[src/rtl/seqgen_pkg.sv]
`default_nettype none
// ============================================================================
//  Module      : seqgen_pkg
//  Description : Shared width defaults, FSM state encoding and a small
//                grant helper for the sequence-generator scheduler.
//  Revision    : 1.0 - initial release
// ============================================================================
package seqgen_pkg;

    localparam int c_DATA_W = 4;
    localparam int c_LEN_W  = 4;
    localparam int c_ST_W   = 2;

    typedef enum logic [c_ST_W-1:0] {
        ST_IDLE  = 2'd0,
        ST_CLEAR = 2'd1,
        ST_RUN   = 2'd2,
        ST_DONE  = 2'd3
    } state_t;

    // Index of the requester owning a one-hot 2-bit grant.
    function automatic logic gnt_idx(input logic [1:0] gnt);
        return gnt[1];
    endfunction

endpackage
`default_nettype wire

[src/rtl/rr_arb2.sv]
`default_nettype none
// ============================================================================
//  Module      : rr_arb2
//  Description : Two-way round-robin selector, purely combinational. A lone
//                requester wins outright; on contention the requester that
//                did not win last time is chosen.
//  Revision    : 1.0 - initial release
// ============================================================================
module rr_arb2 (
    input  logic [1:0] i_req,
    input  logic       i_last,   // index of the previous winner
    output logic [1:0] o_gnt
);

    // One-hot winner selection from the request vector and last winner.
    always_comb begin
        o_gnt = 2'b00;
        case (i_req)
            2'b01:   o_gnt = 2'b01;
            2'b10:   o_gnt = 2'b10;
            2'b11:   o_gnt = i_last ? 2'b01 : 2'b10;
            default: o_gnt = 2'b00;
        endcase
    end

endmodule
`default_nettype wire

[src/rtl/seqgen_sched.sv]
`default_nettype none
// ============================================================================
//  Module      : seqgen_sched
//  Description : Schedules bursts of a shared sequence generator between two
//                requesters. Each burst clears the generator for one cycle,
//                steps it a programmed number of times and returns the
//                generator words to the granted requester.
//  Revision    : 1.0 - initial release
// ============================================================================
module seqgen_sched
    import seqgen_pkg::*;
#(
    parameter int DATA_W = c_DATA_W,
    parameter int LEN_W  = c_LEN_W
) (
    input  logic              clk,
    input  logic              rst,
    input  logic [1:0]        req,
    input  logic [LEN_W-1:0]  len0,
    input  logic [LEN_W-1:0]  len1,
    input  logic [DATA_W-1:0] gen_out,
    output logic              gen_en,
    output logic              gen_nrst,
    output logic [1:0]        gnt,
    output logic [DATA_W-1:0] dout,
    output logic [1:0]        dout_valid,
    output logic              busy
);

    state_t             r_state;
    state_t             w_state_nxt;
    logic [1:0]         r_gnt;
    logic [LEN_W-1:0]   r_cnt;
    logic               r_last;
    logic [DATA_W-1:0]  r_dout;
    logic [1:0]         r_dout_valid;
    logic               r_gen_nrst;
    logic [1:0]         w_arb_gnt;
    logic [LEN_W-1:0]   w_len_sel;
    logic               w_req_held;
    logic               w_gen_en;

    rr_arb2 u_arb (
        .i_req  (req),
        .i_last (r_last),
        .o_gnt  (w_arb_gnt)
    );

    // Length of the would-be winner; 0 wraps to all-ones after the -1.
    assign w_len_sel  = w_arb_gnt[1] ? len1 : len0;
    // The granted requester is still asking for its burst.
    assign w_req_held = |(req & r_gnt);
    assign w_gen_en   = (r_state == ST_RUN);

    // Next-state decode; a dropped request in CLEAR/RUN aborts to DONE.
    always_comb begin
        w_state_nxt = r_state;
        case (r_state)
            ST_IDLE:  if (|req) w_state_nxt = ST_CLEAR;
            ST_CLEAR: w_state_nxt = w_req_held ? ST_RUN : ST_DONE;
            ST_RUN:   if (!w_req_held || (r_cnt == '0)) w_state_nxt = ST_DONE;
            ST_DONE:  w_state_nxt = ST_IDLE;
            default:  w_state_nxt = ST_IDLE;
        endcase
    end

    // State register, grant, step counter and round-robin pointer.
    always_ff @(posedge clk or posedge rst) begin
        if (rst) begin
            r_state <= ST_IDLE;
            r_gnt   <= 2'b00;
            r_cnt   <= '0;
            r_last  <= 1'b1;    // last winner = 1, so requester 0 is favoured
        end else begin
            r_state <= w_state_nxt;
            case (r_state)
                ST_IDLE: begin
                    if (|req) begin
                        r_gnt <= w_arb_gnt;
                        r_cnt <= w_len_sel - LEN_W'(1);
                    end
                end
                ST_RUN: begin
                    r_cnt <= r_cnt - LEN_W'(1);
                end
                ST_DONE: begin
                    r_gnt  <= 2'b00;
                    r_last <= gnt_idx(r_gnt);
                end
                default: begin
                    r_cnt <= r_cnt;
                end
            endcase
        end
    end

    // Generator clear is registered so it is low throughout reset and
    // lines up exactly with the CLEAR state.
    always_ff @(posedge clk or posedge rst) begin
        if (rst) begin
            r_gen_nrst <= 1'b0;
        end else begin
            r_gen_nrst <= (w_state_nxt != ST_CLEAR);
        end
    end

    // Capture each generator step and flag it for the granted requester.
    always_ff @(posedge clk or posedge rst) begin
        if (rst) begin
            r_dout       <= '0;
            r_dout_valid <= 2'b00;
        end else begin
            if (w_gen_en) begin
                r_dout <= gen_out;
            end
            r_dout_valid <= w_gen_en ? r_gnt : 2'b00;
        end
    end

    assign gen_en     = w_gen_en;
    assign gen_nrst   = r_gen_nrst;
    assign gnt        = r_gnt;
    assign dout       = r_dout;
    assign dout_valid = r_dout_valid;
    assign busy       = (r_state != ST_IDLE);

endmodule
`default_nettype wire

[config.mk]
export PLATFORM = ihp-sg13g2
export DESIGN_NAME = seqgen_sched
export DESIGN_NICKNAME = d
export VERILOG_FILES = /design/src/rtl/seqgen_pkg.sv /design/src/rtl/rr_arb2.sv /design/src/rtl/seqgen_sched.sv
export SDC_FILE = /design/constraint.sdc
export NUM_CORES = 1
export LEC_CHECK = 0
export BUFFER_PORTS_ARGS = -buffer_cell sg13g2_buf_2
export CORE_AREA = 24 24 87 90
export CTS_CLUSTER_DIAMETER = 80
export DETAILED_ROUTE_END_ITERATION = 10
export DIE_AREA = 0 0 111 114
export HOLD_SLACK_MARGIN = 0.15
export SYNTH_ARGS = -nofsm -noshare
export SYNTH_HDL_FRONTEND = slang
export SYNTH_HIERARCHICAL = 1
export SYNTH_SLANG_ARGS = --single-unit
export TNS_END_PERCENT = 1
[constraint.sdc]
create_clock -name clk -period 1.7 [get_ports clk]
set_clock_uncertainty 0.05 [all_clocks]
set_input_delay 0.085 -clock clk [delete_from_list [all_inputs] [get_ports clk]]
set_output_delay 0.085 -clock clk [all_outputs]
set_load 0.03 [all_outputs]
==> results of run 1 <==
logic make-up (layout without fill, tap and decap cells):
logic type      count (synthesis)  after routing  synth area share
simple gates                   26             26             0.150
mux                            11             11             0.135
buf+inv                         8             46            0.0674
xor+xnor                        4              4            0.0385
flops                          16             16             0.520
compound gates                 14             14            0.0890
routing by layer:
metal | vias to the layer above | track usage | routed length, µm
Metal5 | - | 0 | 0
Metal4 | 0 | 0 | 13
Metal1 | 353 | - | -
Metal2 | 270 | 0.0825 | 1490
Metal3 | 4 | 0.0560 | 1310
synth_stat cells (2+ instances only):
cell and n:
a22oi_1 4, nor2_1 7, and2_1 3, inv_1 6, o21ai_1 3, nand2b_1 2, dfrbpq_1 16, mux2_1 9
a21oi_1 7, mux2_2 2, xnor2_1 3, nor2b_1 3, nand2_1 6, or2_1 2
stage by stage:
step | instance area (µm²) | setup slack [ns] | hold WS, ns
floorplan | 1510 | 0.506 | 0.166
finish | 1830 | 0.395 | 0.167
CTS | 1830 | 0.382 | 0.159
global placement | 1700 | 0.459 | 0.228
global route | 1830 | 0.288 | 0.162
detailed placement | 1700 | 0.392 | 0.232
cell type report:
class,count,area [µm²]
Sequential cell,16,784
Fill cell,231,1970
Inverter,6,32.7
Multi-Input combinational cell,55,622
Timing Repair Buffer,35,347
Clock buffer,5,45.4
flip-flops by register name, summed over array words and instances, names as in the netlist:
register    cells
dout            4
r_last          1
r_cnt           4
dout_valid      2
gen_nrst        1
gnt             2
r_state         2
power by group through the flow:
| stage | registers, mW | logic (mW) | clock network [mW] |
|---|---|---|---|
| after floorplan | 0.886 | 0.418 | 0 |
| after global placement | 0.823 | 0.572 | 0 |
| after detailed placement | 0.830 | 0.582 | 0 |
| after CTS | 0.822 | 0.593 | 0.141 |
| after global routing | 0.835 | 0.645 | 0.162 |
| final | 0.821 | 0.582 | 0.137 |
timing repair:
item / in CTS / in global routing
endpoints found under the setup margin: 0 / 0
endpoints found under the hold margin: 6 / 0
hold buffers: 5 / 0
final timing paths:
check                                 from          to  slack, ns  cells after the start
worst max register to register      r_last    r_cnt[2]       0.39                      7
worst min-delay path                req[0]    gen_nrst       0.17                      3
max in group asynchronous              rst  r_state[0]       0.86                      4
worst min register to register  r_state[0]  r_state[1]       0.24                      1
worst max-delay path                r_last    r_cnt[2]       0.39                      7
min in group asynchronous              rst    r_cnt[2]       0.47                      3
worst register-to-register path, stage delays in order, from the launching register on:
cell and delay [ns]:
dfrbpq_1 0.19, inv_1 0.04, a21oi_1 0.22, mux2_1 0.22, mux2_2 0.16, nor2_1 0.10
xnor2_1 0.11, a21oi_1 0.08
==> flow_summary.yaml, run 1 <==
detailed_routing:
  drt_iter0_markers: 54
  drc: 0
  routed_wl_um: 2820
  first_pass_iters: 4
  vias_per_cell: 5.36
  num_vias: 627
  drtAntennaViolNets: 0
  wl_per_cell_um: 24.1
power_and_ir_drop:
  switchingPower_mw: 0.468
  power.density_mw_per_mm2: 841
  power.leakage_nw: 132
  irDropWorstVdd_v: 0.00296
  total_power_mw: 1.54
  pwr-share-seq: 0.533
  power_frac_clock: 0.089
  internal-power_mw: 1.07
  combPwrFrac: 0.378
  sw_frac_of_total: 0.304
clocking:
  post-cts-setup-buffers: 0
  htree_levels: 2
  root_buffer: "buf_2"
  cts.clk_slew.worst_paths_ns: 0.05
  cts_resized: 0
  max-clock-path-buffers: 2
  cts.sinks: 16
  cts_buffers: 5
  cts_tree: "built"
  clk_latency_ns: 0.19
sta:
  slew_violations: 0
  fin_crit_ns: 1.31
  slew_headroom: 0.893
  period_share: 0.768
  setup_viol: 0
  max_freq_ghz: 0.766
  hold_violations: 0
  fanout_violations: 0
  fin_setup_tns_ns: 0
  rsz0062_at_grt: "false"
  worstMarginPinSlew_ns: 0.268
critical_path:
  path_common_cell: "a21oi_1"
  cp-end-kind: "register"
  cp-start-kind: "register"
  cp_top_family: "multiplexers"
  crit_buf_inv: 1
  crit_chain: "inv_1 > a21oi_1 > mux2_1 > mux2_2 > nor2_1 > xnor2_1 > a21oi_1"
  cp_max_fo: 6
  critical_path_arrival_ns: 1.31
  crit_slowest_cell: "a21oi_1"
  cpPeakStageDelay_ns: 0.22
  path_class: "reg2reg"
  cp.required_ns: 1.70
job:
  drv_cap: 0
worst_hold_path:
  hold_path.class: "in2reg"
floorplanning:
  start_util: 0.396
  dieHeight_um: 114
  placementRows: 16
  die_x_um: 111
  core_mm2: 0.00380
  design.die.area_mm2: 0.0127
  nWellTaps: 0
  boundaryPins: 27
grt:
  grt_overflow: 0
  grt_max_degree: 9
  antenna_found_initial: 0
  grt_pass1_vias: 659
  grt_usage: 0.0338
  grt_pass1_wl_um: 4330
placement:
  place_inst: 107
  gp_congestion: 0.513
  port_buffers: 26
  hpwl_um: 2300
finish:
  final_layout_size_suffix_gt1_frac: 0.299
  mostFrequentLayoutCell: "buf_2"
  fin_nets: 135
  layout_common_cells: "buf_2 (31), dfrbpq_1 (16), mux2_1 (9)"
  area_delta_synth_final_pct: 21.4
  post-route-util: 0.481
  instances_no_fill: 117
  n_antenna_cell: 0
logic_synthesis:
  synth-main-ff-cell: "dfrbpq_1"
  ys_warn_count: 4
  yosys.area.top_type: "dfrbpq_1"
  yosysUniqueCellTypes: 20
  synth-seq-area-share: 0.520
  syn_area_per_cell_um2: 19.1
  synth-seq-cells: 16
  yosys-top-cells-area: "dfrbpq_1 (52%), mux2_1 (11%), a21oi_1 (4.2%), nor2_1 (3.4%), buf_16 (3.0%)"
  yosysTopAreaCellShare: 0.520
  syn_inst: 79
  synth_area_mm2: 0.00151
  syn_nets: 95
run_status:
  status: "finished clean"
(Power assumes the default switching activity.)
==> inputs of run 2 (changes only) <==
--- a/config.mk
+++ b/config.mk
@@ -5,12 +5,14 @@
 export SDC_FILE = /design/constraint.sdc
 export NUM_CORES = 1
 export LEC_CHECK = 0
+export ABC_AREA = 1
 export BUFFER_PORTS_ARGS = -buffer_cell sg13g2_buf_2
 export CORE_AREA = 24 24 87 90
 export CTS_CLUSTER_DIAMETER = 80
 export DETAILED_ROUTE_END_ITERATION = 10
 export DIE_AREA = 0 0 111 114
 export HOLD_SLACK_MARGIN = 0.15
+export PLACE_DENSITY = 0.66
 export SYNTH_ARGS = -nofsm -noshare
 export SYNTH_HDL_FRONTEND = slang
 export SYNTH_HIERARCHICAL = 1
==> constraint.sdc (replaced) <==
create_clock -name clk -period 1.2 [get_ports clk]
set_clock_uncertainty 0.05 [all_clocks]
set_input_delay 0.06 -clock clk [delete_from_list [all_inputs] [get_ports clk]]
set_output_delay 0.06 -clock clk [all_outputs]
set_load 0.03 [all_outputs]
==> run 2 against run 1 <==
Effect of this change:
- via count is 29% higher
- first-iteration DRC count is 5.6% higher
- utilization is 7.0 points higher
- die area stayed put
- fmax is 10% higher
- critical path depth is 5 higher
- synthesized cell count is 27% higher
- hold slack worse by 0.0028 ns
- combinational power is 77% higher
- critical endpoint is now r_last
==> flow_summary.yaml, run 2 <==
finish:
  area_delta_synth_final_pct: 36.2
  fin_area_mm2: 0.00210
  mostFrequentLayoutCell: "buf_2"
  final_layout_size_suffix_gt1_frac: 0.338
  layout_common_cells: "buf_2 (33), nand2_1 (29), dfrbpq_1 (16)"
  fin_nets: 175
  n_antenna_cell: 0
grt:
  grt_usage: 0.0380
  grt_max_degree: 9
  antenna_found_initial: 0
  gr-usage-metal3: 0.0639
  grt_overflow: 0
  busiest_layer: "Metal2"
  grt_pass1_vias: 783
  grt_use_metal4: 0
  grt_pass1_wl_um: 4950
  metal2_usage: 0.0914
critical_path:
  r2r-end: "r_last"
  crit_slowest_cell: "dfrbpq_1"
  cp-start-kind: "register"
  crit_chain: "buf_1 > buf_1 > buf_1 > buf_1 > buf_1 > buf_1 > buf_1 > buf_1 > buf_1 > buf_1 > nand2_1 > o21ai_1"
  reg2reg_depth: 12
  path_class: "reg2reg"
  regToRegSetupSlack_ns: 0.02
  cp.required_ns: 1.20
  critical_path_arrival_ns: 1.19
  r2r_start: "r_last"
  cp_num_cells: 12
  cp-end-kind: "register"
  path_common_cell: "buf_1"
  cp-startpoint: "r_last"
  cp_max_fo: 2
  cp-endpoint: "r_last"
  cp_top_family: "buffers and inverters"
  crit_buf_inv: 10
  cpPeakStageDelay_ns: 0.21
clocking:
  cts.clk_slew.worst_paths_ns: 0.05
  max-clock-path-buffers: 2
  cts_buffers: 5
  root_buffer: "buf_2"
  cts_tree: "built"
  cts.sinks: 16
  htree_levels: 2
  clk_latency_ns: 0.19
logic_synthesis:
  synth-seq-area-share: 0.509
  synth-seq-cells: 16
  synth-main-ff-cell: "dfrbpq_1"
  synth_most_common_cell: "nand2_1"
  ys_warn_count: 4
  yosysTopAreaCellShare: 0.509
  synth_area_mm2: 0.00154
  syn_nets: 116
  yosysUniqueCellTypes: 20
  syn_inst: 100
  yosys.area.top_type: "dfrbpq_1"
  syn_area_per_cell_um2: 15.4
  yosys-top-cells-area: "dfrbpq_1 (51%), nand2_1 (14%), mux2_2 (5.2%), inv_1 (4.6%), nand2_2 (4.2%)"
  ys_top_cells_by_count: "nand2_1 (29), dfrbpq_1 (16), inv_1 (13), nand2_2 (6), o21ai_1 (5)"
detailed_routing:
  routed_wl_um: 3350
  drt_iter0_markers: 57
  first_pass_iters: 4
  route.metal3.wl_um: 1530
  vias_per_cell: 5.14
  wl_metal4_um: 61
  drc: 0
  drt-metal2-wl_um: 1760
  num_vias: 807
  wl_per_cell_um: 21.3
  drtAntennaViolNets: 0
power_and_ir_drop:
  power.leakage_nw: 120
  internal-power_mw: 1.59
  combPwrFrac: 0.430
  sw_frac_of_total: 0.331
  switchingPower_mw: 0.788
  power_frac_clock: 0.082
  irDropWorstVdd_v: 0.00618
  total_power_mw: 2.38
  power.density_mw_per_mm2: 1140
  pwr-share-seq: 0.488
run_status:
  status: "finished clean"
floorplanning:
  start_util: 0.405
  design.die.area_mm2: 0.0127
  dieHeight_um: 114
  nWellTaps: 0
  core_mm2: 0.00380
  placementRows: 16
  boundaryPins: 27
  die_x_um: 111
placement:
  port_buffers: 26
  gp_congestion: 0.537
  hpwl_um: 2410
  dpl_cell_area_mm2: 0.00178
sta:
  fin_crit_ns: 1.18
  period_share: 0.986
  worstMarginPinSlew_ns: 0.197
  hold_violations: 0
  slew_headroom: 0.921
  max_freq_ghz: 0.845
  fin_hold_ws_ns: 0.164
  setup_viol: 0
  fin_setup_tns_ns: 0
  fanout_violations: 0
  slew_violations: 0
worst_hold_path:
  hold_path.class: "in2reg"
job:
  drv_cap: 0
[run 2: cell count changes in the layout (fill, tap and decap cells not counted), sizes merged, moves of 3 or more]
cell / delta
nand3: +3
buf: +13
inv: +10
dlygate4sd3: +5
xnor2: -3
mux2: -7
and2: -3
nand2: +29
[run 2: worst min path at each step]
stage                     from        to  slack, ns  cells after the start
floorplan           gen_out[0]   dout[0]       0.15                      1
global placement    gen_out[1]   dout[1]       0.21                      2
detailed placement  gen_out[3]   dout[3]       0.21                      2
CTS                    len0[0]  r_cnt[0]       0.16                      6
global route           len0[0]  r_cnt[0]       0.18                      6
finish                 len0[0]  r_cnt[0]       0.16                      6
[run 2: per-stage QoR]
stage / instances / util / worst slack [ns]
6_report: 157 / 0.552 / 0.0163
5_1_grt: 157 / 0.552 / -0.0756
4_1_cts: 144 / 0.523 / 0.0702
3_5_place_dp: 129 / 0.469 / 0.0843
3_3_place_gp: 129 / 0.469 / 0.115
2_1_floorplan: 100 / - / 0.120
[run 2: cells by family after synthesis]
group	Yosys count	synth area share
flip-flops	16	0.509
multiplexers	4	0.0518
buffers and inverters	17	0.0872
AO/OA/AOI/OAI	12	0.0765
XOR/XNOR	1	0.00942
AND/OR/NAND/NOR	50	0.266
[run 2: tightest hold or removal path, delay by kind of cell]
family | cells | cell delay [ns]
and+or+nand+nor | 4 | 0.19
AOI/OAI and AO/OA | 1 | 0.06
buffers and inverters | 1 | 0.06
[run 2: area by class of cell]
class                      instances  area, µm²
timing repair buffer              53        526
clock buffer                       5       45.4
fill                             224       1710
sequential                        16        784
multi-input combinational         67        628
inverter                          16        114
[run 2: power groups by stage]
stage | clock network [mW] | registers, mW | logic, mW
after floorplan | 0 | 1.25 | 0.586
after global placement | 0 | 1.16 | 0.891
after detailed placement | 0 | 1.17 | 0.897
after CTS | 0.199 | 1.16 | 0.933
after global routing | 0.225 | 1.18 | 1.14
final | 0.195 | 1.16 | 1.03
[run 2: layer usage]
layer   part of all wire  vias to the layer above
Metal5                 0                        -
Metal4             0.018                        0
Metal3              0.46                        8
Metal2              0.52                      364
Metal1                 -                      435
[run 2: repair_timing]
| item | 4_1_cts | 5_1_grt |
|---|---|---|
| setup endpoints to repair | 0 | 2 |
| hold buffers | 10 | 0 |
| hold endpoints to repair | 12 | 0 |
| setup buffers | 0 | 13 |
| resized for setup | 0 | 4 |
==> inputs of run 3 (changes only) <==
--- a/config.mk
+++ b/config.mk
@@ -12,7 +12,6 @@
 export DETAILED_ROUTE_END_ITERATION = 10
 export DIE_AREA = 0 0 111 114
 export HOLD_SLACK_MARGIN = 0.15
-export PLACE_DENSITY = 0.66
 export SYNTH_ARGS = -nofsm -noshare
 export SYNTH_HDL_FRONTEND = slang
 export SYNTH_HIERARCHICAL = 1
==> constraint.sdc (replaced) <==
create_clock -name clk -period 1.49 [get_ports clk]
set_clock_uncertainty 0.05 [all_clocks]
set_input_delay 0.0745 -clock clk [delete_from_list [all_inputs] [get_ports clk]]
set_output_delay 0.0745 -clock clk [all_outputs]
set_load 0.03 [all_outputs]
==> run 3 against run 2 <==
Effect of this change:
- power is 22% lower
- routed wire length shrank 13%
- flip-flop and latch count is the same
- utilization fell by 3.0 points
- first-iteration DRC count down 53%
- sequential share of layout area increased by 2.2 points
- via count is 7.6% lower
- register-to-register slack better by 0.24 ns
- critical endpoint is now r_cnt[3]
- largest power group unchanged
- non-clock buffer count is 14 lower
- global-route usage shrank 0.30 points
==> flow_summary.yaml, run 3 (synthesis results as in run 2) <==
grt:
  grt_overflow: 0
  grt_usage: 0.0350
  grt_max_degree: 9
  antenna_found_initial: 0
  grt_pass1_vias: 794
  grt_pass1_wl_um: 4710
placement:
  hpwl_um: 2320
  preCtsSetupSlack_ns: 0.264
  port_buffers: 26
  gp_congestion: 0.533
critical_path:
  cp.required_ns: 1.51
  cp_max_fo: 6
  path_class: "in2reg"
  critical_path_arrival_ns: 1.39
  regToRegSetupSlack_ns: 0.26
  cp-start-kind: "input port"
  cp-end-kind: "register"
sta:
  fanout_violations: 0
  hold_violations: 0
  slew_violations: 0
  fin_setup_tns_ns: 0
  fin_hold_ws_ns: 0.229
  max_freq_ghz: 0.731
  slew_headroom: 0.916
  setup_viol: 0
  worstMarginPinSlew_ns: 0.210
  fin_crit_ns: 1.37
  period_share: 0.918
  fin_ws_ns: 0.122
  rsz0062_at_grt: "false"
power_and_ir_drop:
  sw_frac_of_total: 0.322
  power_frac_clock: 0.083
  switchingPower_mw: 0.594
  power.leakage_nw: 126
  pwr-share-seq: 0.504
  internal-power_mw: 1.25
  power.density_mw_per_mm2: 931
  irDropWorstVdd_v: 0.00270
  total_power_mw: 1.85
  combPwrFrac: 0.413
finish:
  fin_nets: 161
  layout_common_cells: "buf_2 (31), nand2_1 (29), dfrbpq_1 (16)"
  final_layout_size_suffix_gt1_frac: 0.336
  n_antenna_cell: 0
  area_delta_synth_final_pct: 28.7
  fill_cells: 226
  mostFrequentLayoutCell: "buf_2"
floorplanning:
  start_util: 0.405
  boundaryPins: 27
  placementRows: 16
  nWellTaps: 0
  die_x_um: 111
  dieHeight_um: 114
  core_mm2: 0.00380
  design.die.area_mm2: 0.0127
run_status:
  status: "finished clean"
detailed_routing:
  vias_per_cell: 5.22
  routed_wl_um: 2920
  drtAntennaViolNets: 0
  num_vias: 746
  drt_iter0_markers: 27
  drc: 0
  first_pass_iters: 4
  wl_per_cell_um: 20.4
clocking:
  cts_buffers: 5
  cts.sinks: 16
  max-clock-path-buffers: 2
  htree_levels: 2
  clk_latency_ns: 0.18
  cts.clk_slew.worst_paths_ns: 0.05
  root_buffer: "buf_2"
  cts_tree: "built"
job:
  drv_cap: 0
worst_hold_path:
  hold_path.class: "in2reg"
==> run 3: what timing repair did <==
| item | 4_1_cts | 5_1_grt |
|---|---|---|
| hold buffers | 10 | 0 |
| setup buffers | 0 | 0 |
| hold endpoints to repair | 8 | 0 |
| resized for setup | 0 | 0 |
==> run 3: through the flow <==
| stage | instances | util | instance area [µm²] |
|---|---|---|---|
| CTS | 143 | 0.521 | 1980 |
| finish | 143 | 0.521 | 1980 |
| global placement | 128 | 0.467 | 1770 |
| detailed placement | 128 | 0.467 | 1770 |
| global route | 143 | 0.521 | 1980 |
| floorplan | 100 | - | 1540 |
==> run 3: final timing paths <==
kind,start,endpoint,depth (start not counted)
max in group asynchronous,rst,r_state[1],4
min in group asynchronous,rst,dout[3],3
worst min-delay path,len0[1],r_cnt[1],7
worst max-delay path,req[0],r_cnt[3],13
worst min register to register,r_cnt[0],r_cnt[0],2
worst max register to register,r_last,r_cnt[3],12
==> run 3: final cells by class <==
| type | instances | area [µm²] | area share |
|---|---|---|---|
| clock buffer | 5 | 45.4 | 0.0229 |
| inverter | 16 | 111 | 0.0558 |
| multi-input combinational | 67 | 622 | 0.314 |
| sequential | 16 | 784 | 0.395 |
| timing repair buffer | 39 | 421 | 0.212 |
==> run 3: power groups by stage <==
stage               registers [mW]  logic, mW  clock network, mW
finish                       0.930      0.763              0.154
CTS                          0.932      0.773              0.160
global route                 0.943      0.850              0.182
floorplan                     1.01      0.472                  0
detailed placement           0.939      0.723                  0
global placement             0.936      0.715                  0
==> run 3: metal layers <==
metal	wire (µm)	track usage	part of all wire
Metal5	0	0	0
Metal4	11	0	0.0038
Metal3	1450	0.0600	0.50
Metal2	1460	0.0829	0.50
==> run 3: worst max-delay path: stages <==
cell and delay (ns):
dlygate4sd3_1 0.36, buf_2 0.10, a21oi_1 0.20, inv_1 0.13, nand2_1 0.06, nand2_1 0.06
nand2_2 0.04, nand2_2 0.06, nor2_2 0.11, nand2_2 0.06, nand2_2 0.03, nand3_1 0.06
nand2_1 0.04
